## config.mk

```make
export PLATFORM = ihp-sg13g2
export DESIGN_NAME = imem_dmem_arbiter
export DESIGN_NICKNAME = d
export VERILOG_FILES = /design/src/rtl/imem_dmem_arbiter.sv
export SDC_FILE = /design/constraint.sdc
export NUM_CORES = 1
export LEC_CHECK = 0
export ABC_AREA = 1
export BUFFER_PORTS_ARGS = -buffer_cell sg13g2_buf_4
export CAP_MARGIN = 20
export CORE_UTILIZATION = 45
export DETAILED_ROUTE_END_ITERATION = 10
export GPL_TIMING_DRIVEN = 1
export PLACE_DENSITY = 0.75
export RECOVER_POWER = 100
export SLEW_MARGIN = 20
export SYNTH_ARGS = -nofsm -noshare
export SYNTH_HDL_FRONTEND = slang
export SYNTH_SLANG_ARGS = --single-unit
```

## constraint.sdc

```tcl
create_clock -name clk -period 5.7 [get_ports clk]
set_input_delay 1.14 -clock clk [delete_from_list [all_inputs] [get_ports clk]]
set_output_delay 1.14 -clock clk [all_outputs]
set_load 0.02 [all_outputs]
```

## src/rtl/imem_dmem_arbiter.sv

```systemverilog
// imem_dmem_arbiter
// Shares one single-ported backing memory between the instruction fetch port
// (read-only) and the data port (read/write). Only one transaction can be in
// flight at a time. The data port normally wins a tie. A starvation counter
// lets a pending fetch win once STARVE_MAX data grants in a row have beaten it.
// A branch flush kills an in-flight fetch. The memory transaction still runs
// to completion, but no fetch response is produced.
//
// Ports:
//   clk, reset                      clock, asynchronous active-high reset
//   if_req_valid/addr/ready         fetch request handshake
//   if_flush                        kill in-flight fetch, block fetch grant
//   if_rsp_valid/data               one-cycle fetch response pulse
//   d_req_valid/we/addr/wdata/be    data request
//   d_req_ready                     data request accepted
//   d_rsp_valid/data                one-cycle data response pulse
//   mem_req_valid/we/addr/wdata/be  registered request to backing memory
//   mem_req_ready                   memory accepts request
//   mem_rsp_valid/data              memory response / write ack
module imem_dmem_arbiter #(
    parameter int ADDR_W     = 32,
    parameter int DATA_W     = 32,
    parameter int STARVE_MAX = 4
) (
    input  logic                clk,
    input  logic                reset,
    input  logic                if_req_valid,
    input  logic [ADDR_W-1:0]   if_req_addr,
    output logic                if_req_ready,
    input  logic                if_flush,
    output logic                if_rsp_valid,
    output logic [DATA_W-1:0]   if_rsp_data,
    input  logic                d_req_valid,
    input  logic                d_req_we,
    input  logic [ADDR_W-1:0]   d_req_addr,
    input  logic [DATA_W-1:0]   d_req_wdata,
    input  logic [DATA_W/8-1:0] d_req_be,
    output logic                d_req_ready,
    output logic                d_rsp_valid,
    output logic [DATA_W-1:0]   d_rsp_data,
    output logic                mem_req_valid,
    output logic                mem_req_we,
    output logic [ADDR_W-1:0]   mem_req_addr,
    output logic [DATA_W-1:0]   mem_req_wdata,
    output logic [DATA_W/8-1:0] mem_req_be,
    input  logic                mem_req_ready,
    input  logic                mem_rsp_valid,
    input  logic [DATA_W-1:0]   mem_rsp_data
);
    localparam int BE_W  = DATA_W / 8;
    localparam int CNT_W = $clog2(STARVE_MAX + 1);
    localparam logic [CNT_W-1:0] STARVE_LIM = CNT_W'(STARVE_MAX);

    typedef enum logic [1:0] {IDLE, REQ, WAIT} state_t;
    typedef enum logic {OWN_FETCH, OWN_DATA} owner_t;

    state_t              state_reg, state_next;
    owner_t              owner_reg;
    logic                kill_reg;
    logic [CNT_W-1:0]    starve_cnt_reg;

    logic                mem_req_valid_reg;
    logic                mem_req_we_reg;
    logic [ADDR_W-1:0]   mem_req_addr_reg;
    logic [DATA_W-1:0]   mem_req_wdata_reg;
    logic [BE_W-1:0]     mem_req_be_reg;
    logic                if_rsp_valid_reg;
    logic [DATA_W-1:0]   if_rsp_data_reg;
    logic                d_rsp_valid_reg;
    logic [DATA_W-1:0]   d_rsp_data_reg;

    logic                fetch_elig;
    logic                grant_fetch;
    logic                grant_data;
    logic                rsp_done;

    // A flushed fetch is never eligible, so a flush in IDLE blocks the grant.
    assign fetch_elig = if_req_valid && !if_flush;
    // Responses outside WAIT are protocol violations and are dropped.
    assign rsp_done   = (state_reg == WAIT) && mem_rsp_valid;

    always_ff @(posedge clk or posedge reset) begin
        if (reset) begin
            state_reg <= IDLE;
        end else begin
            state_reg <= state_next;
        end
    end

    always_comb begin
        state_next  = state_reg;
        grant_fetch = 1'b0;
        grant_data  = 1'b0;
        case (state_reg)
            IDLE: begin
                if (fetch_elig && (!d_req_valid || starve_cnt_reg == STARVE_LIM)) begin
                    grant_fetch = 1'b1;
                end else if (d_req_valid) begin
                    grant_data = 1'b1;
                end
                if (grant_fetch || grant_data) begin
                    state_next = REQ;
                end
            end
            REQ: begin
                if (mem_req_ready) begin
                    state_next = WAIT;
                end
            end
            WAIT: begin
                if (mem_rsp_valid) begin
                    state_next = IDLE;
                end
            end
            default: state_next = IDLE;
        endcase
    end

    // Readys are combinational, so they are gated by reset. This keeps every
    // output at 0 while reset is held.
    assign if_req_ready = grant_fetch && !reset;
    assign d_req_ready  = grant_data && !reset;

    always_ff @(posedge clk or posedge reset) begin
        if (reset) begin
            owner_reg         <= OWN_FETCH;
            kill_reg          <= 1'b0;
            starve_cnt_reg    <= '0;
            mem_req_valid_reg <= 1'b0;
            mem_req_we_reg    <= 1'b0;
            mem_req_addr_reg  <= '0;
            mem_req_wdata_reg <= '0;
            mem_req_be_reg    <= '0;
            if_rsp_valid_reg  <= 1'b0;
            if_rsp_data_reg   <= '0;
            d_rsp_valid_reg   <= 1'b0;
            d_rsp_data_reg    <= '0;
        end else begin
            if_rsp_valid_reg <= 1'b0;
            d_rsp_valid_reg  <= 1'b0;

            if (grant_fetch) begin
                owner_reg         <= OWN_FETCH;
                kill_reg          <= 1'b0;
                mem_req_valid_reg <= 1'b1;
                mem_req_we_reg    <= 1'b0;
                mem_req_addr_reg  <= if_req_addr;
                mem_req_wdata_reg <= '0;
                mem_req_be_reg    <= '1;
                starve_cnt_reg    <= '0;
            end else if (grant_data) begin
                owner_reg         <= OWN_DATA;
                kill_reg          <= 1'b0;
                mem_req_valid_reg <= 1'b1;
                mem_req_we_reg    <= d_req_we;
                mem_req_addr_reg  <= d_req_addr;
                mem_req_wdata_reg <= d_req_wdata;
                mem_req_be_reg    <= d_req_be;
                // Only a data grant that beats a waiting fetch counts as starvation.
                if (if_req_valid && starve_cnt_reg != STARVE_LIM) begin
                    starve_cnt_reg <= starve_cnt_reg + CNT_W'(1);
                end
            end

            // Fields stay latched after the handshake; only valid drops.
            if (state_reg == REQ && mem_req_ready) begin
                mem_req_valid_reg <= 1'b0;
            end

            if (owner_reg == OWN_FETCH && if_flush && (state_reg == REQ || state_reg == WAIT)) begin
                kill_reg <= 1'b1;
            end

            if (rsp_done) begin
                if (owner_reg == OWN_DATA) begin
                    d_rsp_valid_reg <= 1'b1;
                    d_rsp_data_reg  <= mem_rsp_data;
                end else if (!kill_reg && !if_flush) begin
                    // A flush in the response cycle itself also kills the fetch.
                    if_rsp_valid_reg <= 1'b1;
                    if_rsp_data_reg  <= mem_rsp_data;
                end
            end
        end
    end

    assign mem_req_valid = mem_req_valid_reg;
    assign mem_req_we    = mem_req_we_reg;
    assign mem_req_addr  = mem_req_addr_reg;
    assign mem_req_wdata = mem_req_wdata_reg;
    assign mem_req_be    = mem_req_be_reg;
    assign if_rsp_valid  = if_rsp_valid_reg;
    assign if_rsp_data   = if_rsp_data_reg;
    assign d_rsp_valid   = d_rsp_valid_reg;
    assign d_rsp_data    = d_rsp_data_reg;

endmodule

```

==> results.toml <==
[status]
status = "finished with violations"
violations = "fanout limit"

[timing]
fmax_mhz = 302.1
holdWs_ns = 0.2846
max_slew_margin_pct = 79.97
worst_slew_pin_slew_ns = 0.5024
fin_skew_ns = 0.004998
hold_viol_final = 0
rsz0062_at_grt = "no"
setup_tns_ns = 0
period_share_pct = 58.08
finalMaxSlewViolations = 0
setup_viol = 0
min_period_ns = 3.310
drv_fanout = 1

[route]
drc = 0
vias_per_cell = 5.429
routed_wl_um = 28440
dr_wl_metal3_um = 11780
firstDrtPassIters = 5
vias = 5891
wl_per_cell_um = 26.21
wl_metal2_um = 16000
dr_wl_metal4_um = 653
drt-initial-drc-count = 238
postRouteAntennaNets = 0

[global_route]
gr-usage-all-layers_pct = 9.599
grt_pass1_vias = 6114
grt_use_metal2_pct = 25.16
grt_max_degree = 17
metal4_usage_pct = 0.06841
grt_busiest_layer = "Metal2"
grt-ovfl-total = 0
grtUsagemetal3_pct = 14.35
antenna_found_initial = 0
grt_pass1_wl_um = 42690

[floorplan]
die_w_um = 197.0
die_area_um2 = 38820
rows = 42
die_y_um = 197.0
coreArea_um2 = 25680
n_tap_cell = 0
initial_core_util_pct = 46.01
ios = 278

[final_layout]
syn2layout_area_growth_pct = 37.62
mostFrequentLayoutCells = "nand2_1 (240), buf_1 (222), dfrbpq_1 (143)"
fill_cells = 1346
num-nets-final = 1212
drive_gt1_share_pct = 19.91
final_common_cell = "nand2_1"
fin_cells = 1085
stdcell_area_um2 = 16260
antenna_cells = 0

[cts]
numCtsBuffers = 49
cts_setup_buffers = 0
htreeDepth = 5
clk_pin_slew_ns = 0.02
clock_latency_ns = 0.36
clock_sinks = 143
cts_root_buffer = "buf_8"
cts_max_path_buffers = 3
cts_tree = "done"
cts-resized-gates = 0
cts_hold_buffers = 0

[logic_synthesis]
synth_cells = 706
synth.distinct_cells = 22
netlist.area_leader.share_pct = 59.29
synth_seq_cells = 143
syn_nets = 846
synth_area_leader_cell = "dfrbpq_1"
yosysWarnings = 1
synth.area.top_cells = "dfrbpq_1 (59%), nand2_1 (15%), o21ai_1 (7.9%)"
seq_area_frac_synth_pct = 59.29
syn_area_um2 = 11820
synth.avg_cell_area_um2 = 16.74

[placed_design]
gp_congestion = 0.5663
port-buffer-count = 277
dp_cells = 1021
hpwl_um = 22990
place_area_um2 = 15710

[min_path]
holdCritPathClass = "flop to flop"

[worst_setup_path]
critical_path_class = "input pin to primary output"
crit_chain = "buf_1, inv_1, nand2_1, inv_1, buf_1, nand2_1, nand3_1, nor2_1, buf_1"
crit_arrival_ns = 2.17
cp_max_fo = 7
worstSetupEndpointType = "primary output"
worst_path_most_repeated_cell = "buf_1"
critPathMaxStageDelay_ns = 0.28
crit_required_ns = 4.56
crit_slowest_cell = "nand3_1"
crit_path_start_kind = "input pin"

[power_and_ir_drop]
power_density_nw_per_um2 = 270.9
total_leakage_power_uw = 0.7116
power.total_uw = 4406
vdd_drop_max_mv = 9.560

[run]
cap_violations = 0
[synthesized netlist by cell type]
master / number
buf_2: 14
dfrbpq_1: 143
inv_1: 84
nor2_2: 1
a21oi_1: 5
buf_16: 1
inv_2: 1
nand2_1: 239
a21oi_2: 2
nand2_2: 29
nor2_1: 12
buf_8: 16
nand4_1: 32
nor2b_1: 1
inv_8: 1
buf_1: 2
o21ai_1: 103
inv_4: 1
xnor2_1: 1
buf_4: 11
nor3_1: 2
nand3_1: 5
[report_power, final]
part / total, uW / switching [uW] / internal, uW
Clock: 1190 / 351 / 839
Sequential: 2130 / 143 / 1980
Combinational: 1090 / 726 / 363
Total: 4410 / 1220 / 3180
[worst max-delay path: cells and delay by family]
family,cells,cell delay [ns]
AND/OR/NAND/NOR,4,0.53
buffers and inverters,5,0.50
[per-layer routing]
| layer | part of all wire, % | up-vias |
|---|---|---|
| Metal4 | 2.3 | 0 |
| Metal1 | - | 3099 |
| Metal3 | 41 | 109 |
| Metal5 | 0 | - |
| Metal2 | 56 | 2683 |
[path summary, 6_finish.rpt]
| kind | startpoint | end | slack (ns) | cells after the start |
|---|---|---|---|---|
| min | if_rsp_data[9] | if_rsp_data[9] | 0.28 | 2 |
| min reg2reg | if_rsp_data[9] | if_rsp_data[9] | 0.28 | 2 |
| min in group asynchronous | reset | starve_cnt_reg[2] | 1.26 | 3 |
| max in group asynchronous | reset | if_rsp_data[4] | 3.41 | 7 |
| max | if_flush | d_req_ready | 2.39 | 9 |
| max reg2reg | state_reg[0] | mem_req_wdata[13] | 3.67 | 9 |
[cells by family after synthesis]
group | after synthesis | share of synthesized area, %
xor gates and xnor gates | 1 | 0.1229
and+or+nand+nor | 321 | 21.74
AOI/OAI and AO/OA | 110 | 8.538
buffers and inverters | 131 | 10.30
DFF | 143 | 59.29
[per-stage QoR]
step	util, %	setup WS, ns
finish	63.32	2.390
global route	63.32	2.300
CTS	67.34	2.405
detailed placement	61.16	2.407
global placement	61.16	2.486
floorplan	-	1.913
[final cells by class]
cell class                      instances  area [um^2]  area share [%]
Clock buffer                           49         1504           9.250
Clock inverter                         15        81.65          0.5021
Inverter                               87        486.3           2.990
Multi-Input combinational cell        432         3583           22.04
Sequential cell                       143         7005           43.08
Timing Repair Buffer                  359         3600           22.14
Power figures use the tool's default switching activity.
